**src/rtl/toggle_pkg.sv**
```systemverilog
// Shared types and defaults for the push-button / divider toggle pulse generator.
package toggle_pkg;

  typedef enum logic [1:0] {
    ST_LOW       = 2'd0,
    ST_WAIT_HIGH = 2'd1,
    ST_HIGH      = 2'd2,
    ST_WAIT_LOW  = 2'd3
  } db_state_e;

  localparam int unsigned DEBOUNCE_CYCLES_DEF = 16;

endpackage

```
**src/rtl/sync_debounce.sv**
```systemverilog
// Two-flop synchronizer plus debounce FSM; btn_stable follows btn_in only after
// DEBOUNCE_CYCLES consecutive disagreeing synchronized samples.
//
// state        | meaning
// ST_LOW       | debounced level is 0, input agrees
// ST_WAIT_HIGH | debounced level is 0, counting samples at 1
// ST_HIGH      | debounced level is 1, input agrees
// ST_WAIT_LOW  | debounced level is 1, counting samples at 0
module sync_debounce
  import toggle_pkg::*;
#(
  parameter int unsigned DEBOUNCE_CYCLES = DEBOUNCE_CYCLES_DEF
) (
  input  logic clk,
  input  logic rst,
  input  logic btn_in,
  output logic btn_stable
);

  localparam int CNT_W = $clog2(DEBOUNCE_CYCLES + 1);
  localparam logic [CNT_W-1:0] CNT_LAST = CNT_W'(DEBOUNCE_CYCLES - 1);

  logic             s1_q, s1_d;
  logic             btn_sync_q, btn_sync_d;
  db_state_e        state_q, state_d;
  logic [CNT_W-1:0] cnt_q, cnt_d;
  logic             stable_q, stable_d;

  always_comb begin
    s1_d       = btn_in;
    btn_sync_d = s1_q;
    state_d    = state_q;
    cnt_d      = '0;
    stable_d   = stable_q;
    case (state_q)
      ST_LOW: begin
        if (btn_sync_q) begin
          state_d = ST_WAIT_HIGH;
          cnt_d   = CNT_W'(1);
        end
      end
      ST_WAIT_HIGH: begin
        if (!btn_sync_q) begin
          state_d = ST_LOW;
        end else if (cnt_q == CNT_LAST) begin
          state_d  = ST_HIGH;
          stable_d = 1'b1;
        end else begin
          cnt_d = cnt_q + CNT_W'(1);
        end
      end
      ST_HIGH: begin
        if (!btn_sync_q) begin
          state_d = ST_WAIT_LOW;
          cnt_d   = CNT_W'(1);
        end
      end
      ST_WAIT_LOW: begin
        if (btn_sync_q) begin
          state_d = ST_HIGH;
        end else if (cnt_q == CNT_LAST) begin
          state_d  = ST_LOW;
          stable_d = 1'b0;
        end else begin
          cnt_d = cnt_q + CNT_W'(1);
        end
      end
      default: begin
        state_d  = ST_LOW;
        stable_d = 1'b0;
      end
    endcase
  end

  always_ff @(posedge clk) begin
    if (rst) begin
      s1_q       <= 1'b0;
      btn_sync_q <= 1'b0;
      state_q    <= ST_LOW;
      cnt_q      <= '0;
      stable_q   <= 1'b0;
    end else begin
      s1_q       <= s1_d;
      btn_sync_q <= btn_sync_d;
      state_q    <= state_d;
      cnt_q      <= cnt_d;
      stable_q   <= stable_d;
    end
  end

  assign btn_stable = stable_q;

endmodule

```
**src/rtl/toggle_pulse_gen.sv**
```systemverilog
// Turns debounced button presses and optional divider ticks into one-cycle T pulses.
// Define TOGGLE_DIVIDER_EN to build the periodic divider; otherwise div_en/div_val are ignored.
module toggle_pulse_gen
  import toggle_pkg::*;
#(
  parameter int unsigned DEBOUNCE_CYCLES = DEBOUNCE_CYCLES_DEF,
  parameter int unsigned DIV_WIDTH       = 8
) (
  input  logic                 clk,
  input  logic                 rst,
  input  logic                 btn_in,
  input  logic                 div_en,
  input  logic [DIV_WIDTH-1:0] div_val,
  output logic                 T,
  output logic                 btn_stable
);

  logic btn_stable_d_q, btn_stable_d_d;
  logic t_q, t_d;
  logic press;
  logic tick;

  sync_debounce #(
    .DEBOUNCE_CYCLES(DEBOUNCE_CYCLES)
  ) u_sync_debounce (
    .clk       (clk),
    .rst       (rst),
    .btn_in    (btn_in),
    .btn_stable(btn_stable)
  );

`ifdef TOGGLE_DIVIDER_EN
  logic                 div_en_q, div_en_d;
  logic [DIV_WIDTH-1:0] div_cnt_q, div_cnt_d;
  logic [DIV_WIDTH-1:0] div_val_q, div_val_d;
  logic                 div_rise;

  // Counting starts the cycle after div_en is first seen, so the first tick
  // lands div_val+1 edges after that.
  always_comb begin
    div_en_d  = div_en;
    div_rise  = div_en & ~div_en_q;
    tick      = div_en & div_en_q & (div_cnt_q == div_val_q);
    div_cnt_d = (div_en & div_en_q & ~tick) ? div_cnt_q + DIV_WIDTH'(1) : '0;
    div_val_d = (div_rise | tick) ? div_val : div_val_q;
  end

  always_ff @(posedge clk) begin
    if (rst) begin
      div_en_q  <= 1'b0;
      div_cnt_q <= '0;
      div_val_q <= '0;
    end else begin
      div_en_q  <= div_en_d;
      div_cnt_q <= div_cnt_d;
      div_val_q <= div_val_d;
    end
  end
`else
  logic unused_div;
  assign unused_div = ^{div_en, div_val};
  assign tick       = 1'b0;
`endif

  always_comb begin
    btn_stable_d_d = btn_stable;
    press          = btn_stable & ~btn_stable_d_q;
    t_d            = press | tick;
  end

  always_ff @(posedge clk) begin
    if (rst) begin
      btn_stable_d_q <= 1'b0;
      t_q            <= 1'b0;
    end else begin
      btn_stable_d_q <= btn_stable_d_d;
      t_q            <= t_d;
    end
  end

  assign T = t_q;

endmodule

```
**config.mk**
```make
export PLATFORM = ihp-sg13g2
export DESIGN_NAME = toggle_pulse_gen
export DESIGN_NICKNAME = d
export VERILOG_FILES = /design/src/rtl/toggle_pkg.sv /design/src/rtl/sync_debounce.sv /design/src/rtl/toggle_pulse_gen.sv
export SDC_FILE = /design/constraint.sdc
export NUM_CORES = 1
export LEC_CHECK = 0
export ABC_AREA = 0
export BUFFER_PORTS_ARGS = -buffer_cell sg13g2_buf_1
export CELL_PAD_IN_SITES_DETAIL_PLACEMENT = 0
export CELL_PAD_IN_SITES_GLOBAL_PLACEMENT = 1
export CORE_AREA = 20 20 83 86
export DETAILED_ROUTE_END_ITERATION = 10
export DIE_AREA = 0 0 103 106
export GPL_TIMING_DRIVEN = 0
export PLACE_DENSITY = 0.5
export SYNTH_ARGS = -nofsm -noshare
export SYNTH_HDL_FRONTEND = slang
export SYNTH_SLANG_ARGS = --single-unit
export TNS_END_PERCENT = 1
```
**constraint.sdc**
```tcl
create_clock -name clk -period 2.2 [get_ports clk]
set_input_delay 0.33 -clock clk [delete_from_list [all_inputs] [get_ports clk]]
set_output_delay 0.33 -clock clk [all_outputs]
set_load 0.005 [all_outputs]
```
**ihp-sg13g2_excerpts/config.mk**
```make
# From ihp-sg13g2/config.mk (excerpt)
# A value set with ?= is a default, which the design's own settings replace.
export DONT_USE_CELLS += \
sg13g2_lgcp_1 \
sg13g2_sighold \
sg13g2_slgcp_1 \
sg13g2_dfrbp_2
export CORE_MARGIN ?= 17.5
export PLACE_DENSITY ?= 0.65
export MIN_ROUTING_LAYER    ?= Metal2
export MAX_ROUTING_LAYER    ?= Metal5
```
**ihp-sg13g2_excerpts/tech.lef**
```lef
# From ihp-sg13g2/lef/sg13g2_tech.lef (excerpt)
LAYER Metal2
  TYPE ROUTING ;
  DIRECTION VERTICAL ;
  PITCH 0.48 ;
  WIDTH 0.20 ;
END Metal2
LAYER Metal3
  TYPE ROUTING ;
  DIRECTION HORIZONTAL ;
  PITCH 0.42 ;
  WIDTH 0.20 ;
END Metal3
LAYER Metal4
  TYPE ROUTING ;
  DIRECTION VERTICAL ;
  PITCH 0.48 ;
  WIDTH 0.20 ;
END Metal4
LAYER Metal5
  TYPE ROUTING ;
  DIRECTION HORIZONTAL ;
  PITCH 0.42 ;
  WIDTH 0.20 ;
END Metal5
# From ihp-sg13g2/lef/sg13g2_stdcell.lef (excerpt)
SITE CoreSite
  CLASS CORE ;
  SIZE 0.48 BY 3.78 ;
END CoreSite
```
**ihp-sg13g2_excerpts/setRC.tcl**
```tcl
# From ihp-sg13g2/setRC.tcl (excerpt)
# kohm/um and pF/um, for estimates until the routed wires are extracted.
set_layer_rc -layer Metal2 -resistance 2.53519E-03 -capacitance 1.69121E-04
set_layer_rc -layer Metal3 -resistance 1.54329E-03 -capacitance 1.82832E-04
set_layer_rc -layer Metal4 -resistance 6.31424E-04 -capacitance 1.66454E-04
set_layer_rc -layer Metal5 -resistance 6.84051E-04 -capacitance 8.57431E-05
set_wire_rc -signal -resistance 2.07259E-03 -capacitance 1.73072E-04
set_wire_rc -clock -resistance 2.48603E-03 -capacitance 1.44812E-04
```
**ihp-sg13g2_excerpts/cells.lib**
```liberty
/* An excerpt, not the whole library; the values are those that the flow read. Cells: for some kinds
   of gate, the type with the most total area after synthesis of the first run. Some cells of the
   worst setup path after synthesis of the first run are included. Some of that path's arcs have
   their delay table, with only the index points near the path's slews and loads. Where several
   tables fit an arc's edges, the slowest sets its delay; tables that set no delay on this path are
   left out. The other tables are samples, cut to their first index points. Other cells, attributes
   and tables are omitted. */
/* ihp-sg13g2/lib/sg13g2_stdcell_typ_1p20V_25C.lib */
library (sg13g2_stdcell_typ_1p20V_25C) {
  delay_model : table_lookup;
  capacitive_load_unit (1,pf);
  leakage_power_unit : "1pW";
  time_unit : "1ns";
  voltage_unit : "1V";
  nom_temperature : 25;
  nom_voltage : 1.2;
  operating_conditions (sg13g2_stdcell_typ_1p20V_25C) {
    process : 1;
    temperature : 25;
    voltage : 1.2;
  }
  power_lut_template (POWER_7x7ds1) {
    variable_1 : input_transition_time;
    variable_2 : total_output_net_capacitance;
  }
  lu_table_template (TIMING_DELAY_7x7ds1) {
    variable_1 : input_net_transition;
    variable_2 : total_output_net_capacitance;
  }
  power_lut_template (passive_POWER_7x1ds1) {
    variable_1 : input_transition_time;
  }
  cell (sg13g2_a21o_1) {
    area : 12.7008;
    pin (X) {
      direction : "output";
      function : "((A1*A2)+B1)";
      timing () {
        related_pin : "A2";
        timing_sense : positive_unate;
        timing_type : combinational;
        when : "!B1";
        cell_fall (TIMING_DELAY_7x7ds1) {
          index_1 ("0.0186, 0.0966");
          index_2 ("0.001, 0.0234, 0.039");
          values ( \
            "0.100553, 0.165033, 0.201213", \
            "0.131804, 0.196942, 0.23306" \
          );
        }
      }
    }
    pin (A1) {
      direction : "input";
      capacitance : 0.00271758;
    }
    pin (A2) {
      direction : "input";
      capacitance : 0.00280734;
    }
    pin (B1) {
      direction : "input";
      capacitance : 0.00263163;
    }
  }
  cell (sg13g2_dfrbpq_1) {
    area : 48.9888;
    cell_leakage_power : 510.516;
    pin (Q) {
      direction : "output";
      function : "IQ";
      timing () {
        related_pin : "CLK";
        timing_sense : non_unate;
        timing_type : rising_edge;
        cell_rise (TIMING_DELAY_7x7ds1) {
          index_1 ("0.0186, 0.0966, 0.174");
          index_2 ("0.001, 0.0234");
          values ( \
            "0.156312, 0.221556", \
            "0.193883, 0.259702", \
            "0.219552, 0.28525" \
          );
        }
      }
    }
    pin (CLK) {
      direction : "input";
      capacitance : 0.00276968;
      internal_power () {
        rise_power (passive_POWER_7x1ds1) {
          index_1 ("0.0186, 0.0966");
          values ( \
            "0.0110468, 0.0106605" \
          );
        }
      }
    }
    pin (D) {
      direction : "input";
      capacitance : 0.00141962;
    }
    pin (RESET_B) {
      direction : "input";
      capacitance : 0.00508666;
    }
    ff (IQ,IQN) {
      clear : "RESET_B'";
      clocked_on : "CLK";
      next_state : "D";
    }
  }
  cell (sg13g2_nand2_1) {
    area : 7.2576;
    cell_leakage_power : 81.2456;
    pin (Y) {
      direction : "output";
      function : "!(A*B)";
    }
    pin (A) {
      direction : "input";
      capacitance : 0.00288593;
    }
    pin (B) {
      direction : "input";
      capacitance : 0.00297812;
    }
  }
  cell (sg13g2_nand4_1) {
    area : 10.8864;
    pin (Y) {
      direction : "output";
      function : "!(A*B*C*D)";
      timing () {
        related_pin : "B";
        timing_sense : negative_unate;
        timing_type : combinational;
        cell_fall (TIMING_DELAY_7x7ds1) {
          index_1 ("0.0186, 0.0966");
          index_2 ("0.001, 0.0234");
          values ( \
            "0.0712232, 0.249198", \
            "0.0971045, 0.281225" \
          );
        }
      }
    }
    pin (A) {
      direction : "input";
      capacitance : 0.00287103;
    }
    pin (B) {
      direction : "input";
      capacitance : 0.00301034;
    }
    pin (C) {
      direction : "input";
      capacitance : 0.00302907;
    }
    pin (D) {
      direction : "input";
      capacitance : 0.00299934;
    }
  }
  cell (sg13g2_nor2b_1) {
    area : 9.072;
    cell_leakage_power : 130.258;
    pin (Y) {
      direction : "output";
      function : "!(A+!B_N)";
      timing () {
        related_pin : "B_N";
        timing_sense : positive_unate;
        timing_type : combinational;
        cell_fall (TIMING_DELAY_7x7ds1) {
          index_1 ("0.0186, 0.0966");
          index_2 ("0.001, 0.0234");
          values ( \
            "0.0589287, 0.112919", \
            "0.0923238, 0.147495" \
          );
        }
      }
      internal_power () {
        related_pin : "B_N";
        rise_power (POWER_7x7ds1) {
          index_1 ("0.0186, 0.0966");
          index_2 ("0.001, 0.0234");
          values ( \
            "0.00436584, 0.0045332", \
            "0.00426615, 0.00448037" \
          );
        }
      }
    }
    pin (A) {
      direction : "input";
      capacitance : 0.00292348;
    }
    pin (B_N) {
      direction : "input";
      capacitance : 0.00226593;
    }
  }
  cell (sg13g2_xnor2_1) {
    area : 14.5152;
    cell_leakage_power : 194.767;
    pin (Y) {
      direction : "output";
      function : "!(A^B)";
    }
    pin (A) {
      direction : "input";
      capacitance : 0.00562179;
    }
    pin (B) {
      direction : "input";
      capacitance : 0.00508831;
    }
  }
}
```
The excerpt's cells in the synthesized netlist of the first run
Instances and area
  dfrbpq_1: count 12, area 587.9 um^2
  nor2b_1: count 6, area 54.4 um^2
  xnor2_1: count 2, area 29.0 um^2
  nand2_1: count 3, area 21.8 um^2
  a21o_1: count 1, area 12.7 um^2
  nand4_1: count 1, area 10.9 um^2
  types not in the excerpt (11): count 18, area 172.4 um^2
  all cells: count 43, area 889.1 um^2

Cell delays on the worst setup path before layout of the first run
No wires, ideal clock.
Start of the path
  kind: register -> register
  launch clock arrival: 0.0000 ns
Arcs
  dfrbpq_1: pins CLK->Q, edge in and out rise->rise, input transition 0.0000 ns, output load 0.0175 pF, cell delay 0.1954 ns
  nand4_1: pins B->Y, edge in and out rise->fall, input transition 0.0806 ns, output load 0.0104 pF, cell delay 0.1686 ns
  nand2b_1: pins A_N->Y, edge in and out fall->fall, input transition 0.1532 ns, output load 0.0084 pF, cell delay 0.1415 ns
  a21o_1: pins A2->X, edge in and out fall->fall, input transition 0.0655 ns, output load 0.0022 pF, cell delay 0.1229 ns
  nor2b_1: pins B_N->Y, edge in and out fall->fall, input transition 0.0257 ns, output load 0.0014 pF, cell delay 0.0630 ns
End of the path
  arrival time: 0.6914 ns
  required time: 2.0825 ns
  slack: 1.3911 ns

==> results of run 1 <==
==> sequential cells by signal (all words and copies together), names as in the netlist <==
register,cells
T,1
u_sync_debounce.state_q,2
u_sync_debounce.cnt_q,5
btn_stable_d_q,1
u_sync_debounce.btn_sync_d,1
u_sync_debounce.btn_sync_q,1
u_sync_debounce.btn_stable,1
==> cell type report <==
type	count	share of cell area (%)
sequential	12	57.3
multi-input combinational	28	27.6
tie	12	8.50
timing repair buffer	4	2.83
clock buffer	3	2.65
inverter	2	1.06
==> per-stage QoR <==
stage | setup WS, ns | hold WS [ns] | util (%) | area (um2) | std cells
2_1_floorplan | 1.39 | 0.214 | - | 969 | 54
3_3_place_gp | 1.23 | 0.220 | 26.4 | 998 | 58
3_5_place_dp | 1.24 | 0.224 | 26.4 | 998 | 58
4_1_cts | 1.24 | 0.243 | 27.2 | 1030 | 61
5_1_grt | 1.18 | 0.255 | 27.2 | 1030 | 61
6_report | 1.27 | 0.238 | 27.2 | 1030 | 61
==> cell usage after synthesis, drive strengths merged <==
| library cell | n | area share [%] |
|---|---|---|
| dfrbpq | 12 | 66 |
| nor2b | 6 | 6.1 |
| nor2 | 4 | 3.3 |
| nand2 | 3 | 2.4 |
| a21oi | 2 | 2.0 |
| inv | 2 | 1.2 |
| o21ai | 2 | 2.0 |
| xnor2 | 2 | 3.3 |
| xor2 | 2 | 3.3 |
| a21o | 1 | 1.4 |
| and2 | 1 | 1.0 |
| and4 | 1 | 1.8 |
| nand2b | 1 | 1.0 |
| nand3 | 1 | 1.0 |
| nand4 | 1 | 1.2 |
| nor3 | 1 | 1.8 |
| tiehi | 1 | 0.82 |
==> worst max path at each step <==
stage	endpoint	slack, ns	depth (start not counted)
after global placement	u_sync_debounce.cnt_q[3]$_SDFF_PP0_	1.23	4
after global routing	u_sync_debounce.state_q[1]$_SDFFE_PP0P_	1.18	4
after detailed placement	u_sync_debounce.cnt_q[2]$_SDFF_PP0_	1.24	4
final	u_sync_debounce.state_q[1]$_SDFFE_PP0P_	1.27	4
after floorplan	u_sync_debounce.state_q[1]$_SDFFE_PP0P_	1.39	4
after CTS	u_sync_debounce.state_q[1]$_SDFFE_PP0P_	1.24	4
==> routing by layer <==
layer,vias to the layer above,track usage (%)
Metal1,175,-
Metal2,103,3.77
Metal3,0,2.83
Metal4,0,0
Metal5,-,0
==> cells by family (layout without fill, tap and decap cells) <==
group / count (synthesis) / count (layout) / synth area share [%]
compound gates: 5 / 5 / 5.51
xor+xnor: 4 / 4 / 6.53
buf+inv: 2 / 9 / 1.22
flops: 12 / 12 / 66.1
other cells: 1 / 12 / 0.816
simple gates: 19 / 19 / 19.8
==> worst max-delay path, stage by stage, from the launching register on <==
cell and delay [ns]:
dfrbpq_1 0.25, nand4_1 0.21, nand2b_1 0.17, a21o_1 0.13, nor2b_1 0.07
==> power groups by stage <==
stage | logic, mW | registers [mW] | clock network, mW
after floorplan | 0.00651 | 0.307 | 0
after global placement | 0.0102 | 0.308 | 0
after detailed placement | 0.0101 | 0.308 | 0
after CTS | 0.0102 | 0.301 | 0.0739
after global routing | 0.0117 | 0.301 | 0.0817
final | 0.00999 | 0.302 | 0.0692
==> impl_metrics.tcl, run 1 <==
set metrics [dict create \
    status "finished clean" \
    holdPathStages 1 \
    vias 278 \
    core_um2 3770 \
    wl_metal2_um 525 \
    worstMarginPinSlew_ns 0.187 \
    initial_core_util_pct 23.6 \
    grt_pass1_wl_mm 1.74 \
    rows 16 \
    setup.worst_path.start "u_sync_debounce.cnt_q[0]$_SDFF_PP0_" \
    p_comb_share_pct 2.6 \
    drtIter0Drc 10 \
    ir_worst_vdd_uv 1180 \
    rrSetupSlack_ns 1.27 \
    slew_viol_final 0 \
    routed.top_layer "Metal3" \
    routed-wl-metal3_um 469 \
    r2r-end "u_sync_debounce.state_q[1]$_SDFFE_PP0P_" \
    die_w_um 103 \
    grt_usage_pct 1.62 \
    drc 0 \
    p_int_uw 332 \
    die_y_um 106 \
    p_leak_nw 172 \
    start_kind "register" \
    power.density_nw_per_um2 372 \
    hpwl_um 783 \
    worstPathMaxFanout 5 \
    ctsResizeCount 0 \
    yosysSeqAreaShare_pct 66.1 \
    die_area_um2 10900 \
    fin_crit_sh_pct 42.2 \
    critical_path_class "reg -> reg" \
    period_minus_slack_ns 0.929 \
    r2r_cells 4 \
    seqCellArea_um2 588 \
    grt_start_max_net_pins 7 \
    ys_warn_count 1 \
    skew_ns 0.000835 \
    path_clk_slew_ns 0.06 \
    grt_pass1_vias 303 \
    drv_fanout 0 \
    ys_seq_elements 12 \
    vias_per_cell 4.56 \
    syn-cell-area_um2 889 \
    clock-sinks 12 \
    p_total_uw 381 \
    multi_input_area_um2 283 \
    final-setup-viol-count 0 \
    drv_cap 0 \
    max_freq_mhz 1080 \
    mostFrequentLayoutCells "dfrbpq_1, tiehi, nor2b_1, nor2_1, buf_1" \
    n_fill_cell 267 \
    gr-total-overflow 0 \
    clk_latency_ns 0.16 \
    io_pins 14 \
    clockBufferDepth 2 \
    p_seq_share_pct 79.2 \
    arrival_ns 0.98 \
    antenna_found_initial 0 \
    hold_class "reg -> reg" \
    finalNetCount 75 \
    crit_required_ns 2.26 \
    finalHoldViolCount 0 \
    num_antenna_cells 0 \
    metal4WireLength_um 0 \
    timing.rr.start "u_sync_debounce.cnt_q[0]$_SDFF_PP0_" \
    yosysUniqueCellTypes 17 \
    cts_tree "done" \
    cts_hold_buf 0 \
    p_sw_share_pct 13.0 \
    drtPass1Iterations 2 \
    numCtsBuffers 3 \
    cp-end-kind "register" \
    gp_congestion 0.469 \
    rsz0062_at_grt "false" \
    port_buffers 4 \
    wl_um 994 \
    wire_per_inst_um 16.3 \
    drive_gt1_share_pct 8.20 \
    drtAntennaViolNets 0 \
    slew_headroom_pct 92.5 \
    cts_setup_buffers 0 \
    switchingPower_uw 49.4 \
    avgSynthCellArea_um2 20.7 \
    clock_power_share_pct 18.2 \
    fin_tns_setup_ns 0 \
    worstHoldStart "btn_stable_d_q$_SDFF_PP0_" \
    whs_endpoint "T$_SDFF_PP0_" \
    area_growth_syn_to_layout_pct 15.3 \
    htreeDepth 1 \
    root_buffer "buf_2" \
    taps 0 \
    synthCells 43 \
]
No activity file was read; power rests on OpenSTA's default activity.
==> run 2, diff against run 1 <==
Clock period 2.2 ns to 0.9 ns, I/O delays scaled along.
==> run 2 against run 1 <==
Sequential cell count is the same; global-route usage unchanged; register-to-register slack lost 1.2 ns; combinational power rose to 2.5 times the previous value; wire length up 3.9%; sequential share of layout area down 1.7 points.
==> impl_metrics.tcl, run 2 (synthesized netlist as in run 1, its figures left out) <==
set metrics [dict create \
    status "finished clean" \
    placed_cells 58 \
    slew_headroom_pct 94.0 \
    grt_pass1_vias 304 \
    drtAntennaViolNets 0 \
    ir_worst_vdd_uv 2750 \
    reg_top3 "u_sync_debounce.cnt_q x5, u_sync_debounce.state_q x2" \
    htreeDepth 1 \
    cts_tree "done" \
    die_area_um2 10900 \
    stdcell_area_um2 1070 \
    taps 0 \
    rrSetupSlack_ns 0.06 \
    gr-usage-metal2_pct 3.82 \
    whs_endpoint "u_sync_debounce.btn_sync_d$_SDFF_PP0_" \
    wl_mm 1.03 \
    initial_core_util_pct 23.6 \
    start_kind "register" \
    area_growth_syn_to_layout_pct 20.0 \
    path_clk_slew_ns 0.06 \
    grt_start_max_net_pins 7 \
    skew_ns 0.000330 \
    r2r-end "u_sync_debounce.state_q[1]$_SDFFE_PP0P_" \
    cpLargestDelayFamily "simple AND/OR/NAND/NOR gates" \
    root_buffer "buf_2" \
    clockBufferDepth 2 \
    drive_gt1_share_pct 15.4 \
    drc 0 \
    place_area_um2 998 \
    final_common_cell "tiehi" \
    largest_reg_flops 5 \
    numCtsBuffers 3 \
    die_y_um 106 \
    num_antenna_cells 0 \
    largest-register "u_sync_debounce.cnt_q" \
    period_minus_slack_ns 0.836 \
    cp_num_buf_inv 1 \
    final-setup-viol-count 0 \
    grt_util_metal4_pct 0 \
    fin_util_pct 28.3 \
    mostFrequentLayoutCells "tiehi, dfrbpq_1, buf_1, nor2b_1" \
    arrival_ns 0.89 \
    fin_hold_ws_ns 0.106 \
    grtUsagemetal3_pct 2.80 \
    critPathSlowestCell "dfrbpq_1" \
    cp-end-kind "register" \
    crit_path_max_incr_delay_ns 0.21 \
    wire_per_inst_um 15.9 \
    io_pins 14 \
    fin_crit_sh_pct 92.9 \
    critical_path_class "reg -> reg" \
    drv_cap 0 \
    p_leak_nw 170 \
    hold_class "in -> reg" \
    drtPass1Iterations 2 \
    clk_latency_ns 0.16 \
    grt_usage_pct 1.62 \
    worstMarginPinSlew_ns 0.150 \
    n_fill_cell 265 \
    power.density_nw_per_um2 874 \
    timing.rr.start "u_sync_debounce.cnt_q[3]$_SDFF_PP0_" \
    path_cells "nand4_1 -> buf_2 -> nand2b_2 -> a21o_1 -> nor2b_1" \
    finalHoldViolCount 0 \
    rsz0062_at_grt "false" \
    slew_viol_final 0 \
    crit_required_ns 0.96 \
    worstPathMaxFanout 3 \
    die_w_um 103 \
    gp_congestion 0.469 \
    finalNetCount 79 \
    vias 296 \
    drtIter0Drc 7 \
    instances_no_fill 65 \
    core_um2 3770 \
    holdPathStages 2 \
    port_buffers 4 \
    gr-total-overflow 0 \
    grt_pass1_wl_mm 1.74 \
    max_freq_mhz 1200 \
    drv_fanout 0 \
    antenna_found_initial 0 \
    clock-sinks 12 \
    setup.worst_path.start "u_sync_debounce.cnt_q[3]$_SDFF_PP0_" \
    rows 16 \
    worstHoldStart "btn_in" \
    p_total_uw 933 \
    r2r_cells 5 \
    hpwl_um 783 \
    top_usage_layer "Metal2" \
    vias_per_cell 4.55 \
]
-- run 2: layer usage --
metal   routed length, um  part of all wire, %  up-vias
Metal1                  -                    -      183
Metal2                551                   53      113
Metal3                481                   47        0
Metal4                  0                    0        0
Metal5                  0                    0        -
-- run 2: power breakdown --
group	total (mW)	switching (mW)	internal, mW
clock network	0.169	0.102	0.0667
logic	0.0250	0.0135	0.0115
registers	0.739	0.00531	0.734
-- run 2: repair_timing --
item	in CTS	in global routing
pin swaps	1	1
hold buffers	0	0
setup endpoints to repair	2	2
setup buffers	2	2
gates resized for setup	0	4
-- run 2: cell type report --
class	instances	area, um2	share of cell area, %
clock buffers	3	27.2	2.55
inverters	2	10.9	1.02
multi-input cells	28	288	27.0
flip-flops and latches	12	593	55.6
tie cells	12	87.1	8.16
repair buffers	8	59.9	5.61
-- run 2: stage by stage --
step / worst slack, ns / TNS, ns
floorplan: 0.0911 / 0
global placement: -0.0415 / -0.0655
detailed placement: -0.0371 / -0.0539
CTS: 0.00405 / 0
global route: 0.00866 / 0
finish: 0.0639 / 0
-- run 2: worst max-delay path by stage --
stage | endpoint | cells after the start | slack [ns]
floorplan | u_sync_debounce.state_q[1]$_SDFFE_PP0P_ | 4 | 0.09
global placement | u_sync_debounce.state_q[1]$_SDFFE_PP0P_ | 4 | -0.04
detailed placement | u_sync_debounce.state_q[1]$_SDFFE_PP0P_ | 4 | -0.04
CTS | u_sync_debounce.state_q[1]$_SDFFE_PP0P_ | 5 | 0.004
global route | u_sync_debounce.state_q[1]$_SDFFE_PP0P_ | 5 | 0.009
finish | u_sync_debounce.state_q[1]$_SDFFE_PP0P_ | 5 | 0.06
==> run 3, diff against run 2 <==
Settings changed: PLACE_DENSITY 0.5 to 0.58, SYNTH_HIERARCHICAL from default to 1.
==> run 3 against run 2 <==
Utilization fell by 0.29 points; highest routed layer is now Metal4; final cell count shrank 4.6%; fmax increased by 1.2%; critical path type unchanged; area after synthesis up 4.3%; critical path depth is 1 lower; non-clock buffer count decreased by 4; power fell by 0.35%; die area unchanged; sequential power is essentially flat; largest cell class unchanged.
==> impl_metrics.tcl, run 3 <==
set metrics [dict create \
    yosys-top-cells-area "dfrbpq_1, nor2b_1, nor2_1" \
    cts_setup_buffers 0 \
    hpwl_um 808 \
    multi_input_area_um2 314 \
    yosysUniqueCellTypes 20 \
    max_freq_mhz 1210 \
    die_area_um2 10900 \
    syn-cell-area_um2 927 \
    gr-total-overflow 0 \
    top_usage_layer "Metal2" \
    period_minus_slack_ns 0.826 \
    reg_top3 "u_sync_debounce/cnt_q x5, u_sync_debounce/state_q x2" \
    final-setup-viol-count 0 \
    ctsResizeCount 0 \
    die_y_um 106 \
    synthCells 45 \
    seqCellArea_um2 588 \
    largest_reg_flops 5 \
    status "finished clean" \
    drtIter0Drc 9 \
    skew_ns 0.00275 \
    cp_num_buf_inv 0 \
    grtUsagemetal3_pct 2.80 \
    critPathSlowestCell "dfrbpq_1" \
    numCtsBuffers 3 \
    ys_warn_count 4 \
    fin_tns_setup_ns 0 \
    finalHoldViolCount 0 \
    wl_mm 1.04 \
    grt_pass1_wl_mm 1.76 \
    slew_headroom_pct 94.1 \
    ys_seq_elements 12 \
    rsz0062_at_grt "false" \
    avgSynthCellArea_um2 20.6 \
    ys_top_cells_by_count "dfrbpq_1, nor2_1, nor2b_1" \
    cts_hold_buf 0 \
    yosysMostFrequentCell "dfrbpq_1" \
    setup.worst_path.start "u_sync_debounce/cnt_q[0]$_SDFF_PP0_" \
    finalNetCount 76 \
    port_buffers 4 \
    cpLargestDelayFamily "simple AND/OR/NAND/NOR gates" \
    wire_per_inst_um 16.8 \
    n_fill_cell 261 \
    timing.rr.start "u_sync_debounce/cnt_q[0]$_SDFF_PP0_" \
    largest-register "u_sync_debounce/cnt_q" \
    crit_path_max_incr_delay_ns 0.25 \
    io_pins 14 \
    ir_worst_vdd_uv 5190 \
    worstHoldStart "btn_in" \
    htreeDepth 1 \
    fin_util_pct 28.0 \
    power.density_nw_per_um2 880 \
    vias_per_cell 4.73 \
    p_leak_nw 171 \
    r2r-end "u_sync_debounce/state_q[1]$_SDFFE_PP0P_" \
    path_clk_slew_ns 0.06 \
    clk_latency_ns 0.16 \
    core_um2 3770 \
    drive_gt1_share_pct 12.9 \
    start_kind "register" \
    grt_start_max_net_pins 7 \
    yosys.area.top_type "dfrbpq_1" \
    worstPathMaxFanout 5 \
    slew_viol_final 0 \
    clockBufferDepth 2 \
    holdPathStages 2 \
    path_cells "nand2_2 -> or3_1 -> a21o_1 -> nor2b_1" \
    fin_crit_sh_pct 91.8 \
    drv_fanout 0 \
    root_buffer "buf_2" \
    antenna_found_initial 0 \
    die_w_um 103 \
    drtPass1Iterations 2 \
    r2r_cells 4 \
    arrival_ns 0.88 \
    grt_pass1_vias 307 \
    area_growth_syn_to_layout_pct 13.9 \
    rows 16 \
    drv_cap 0 \
    hold_class "in -> reg" \
    vias 293 \
    cts_tree "done" \
    yosysSeqAreaShare_pct 63.4 \
    synth_top_area_share_pct 63.4 \
    num_antenna_cells 0 \
    grt_util_metal4_pct 0 \
    critical_path_class "reg -> reg" \
    ys.flop_type "dfrbpq_1" \
    grt_usage_pct 1.68 \
    worstMarginPinSlew_ns 0.148 \
    gp_congestion 0.469 \
    drtAntennaViolNets 0 \
    taps 0 \
    fin_hold_ws_ns 0.109 \
    drc 0 \
    initial_core_util_pct 24.6 \
    crit_required_ns 0.96 \
    rrSetupSlack_ns 0.07 \
    cp-end-kind "register" \
    mostFrequentLayoutCells "dfrbpq_1, tiehi, nor2b_1, buf_1, nor2_1" \
    whs_endpoint "u_sync_debounce/btn_sync_d$_SDFF_PP0_" \
    stdcell_area_um2 1060 \
    place_area_um2 1030 \
    p_total_uw 930 \
    gr-usage-metal2_pct 4.09 \
    clock-sinks 12 \
]
## run 3: worst max path at each step
stage / slack, ns / depth (start not counted) / end
2_1_floorplan: 0.15 / 4 / u_sync_debounce/state_q[1]$_SDFFE_PP0P_
3_3_place_gp: 0.07 / 4 / u_sync_debounce/state_q[1]$_SDFFE_PP0P_
3_5_place_dp: 0.08 / 4 / u_sync_debounce/state_q[1]$_SDFFE_PP0P_
4_1_cts: 0.06 / 4 / u_sync_debounce/state_q[1]$_SDFFE_PP0P_
5_1_grt: 0.004 / 4 / u_sync_debounce/state_q[1]$_SDFFE_PP0P_
6_report: 0.07 / 4 / u_sync_debounce/state_q[1]$_SDFFE_PP0P_
## run 3: logic make-up (layout without fill, tap and decap cells)
family	after synthesis	after routing	synth area share, %
other	2	12	1.57
buffers and inverters	2	9	1.17
DFF	12	12	63.4
xor gates and xnor gates	4	4	6.26
AOI/OAI and AO/OA	4	4	4.31
and+or+nand+nor	21	21	23.3
## run 3: power breakdown
group          internal [mW]  switching, mW  total [mW]
registers              0.733        0.00547       0.738
logic                 0.0122         0.0138      0.0259
clock network         0.0666         0.0983       0.165
total                  0.812          0.118       0.930
## run 3: metal layers
layer | share of wire (%) | wire, um | vias up
Metal1 | - | - | 177
Metal2 | 54 | 565 | 114
Metal3 | 45 | 471 | 2
Metal4 | 0.57 | 6 | 0
Metal5 | 0 | 0 | -
## run 3: cell type report
type | instances | share of cell area (%)
multi-input cells | 29 | 29.7
repair buffers | 4 | 2.75
inverters | 2 | 1.03
flip-flops and latches | 12 | 55.7
tie cells | 12 | 8.25
clock buffers | 3 | 2.58
## run 3: per-stage QoR
step	std cells	worst slack (ns)
finish	62	0.0738
global route	62	0.00403
CTS	62	0.0639
detailed placement	59	0.0809
global placement	59	0.0678
floorplan	55	0.150
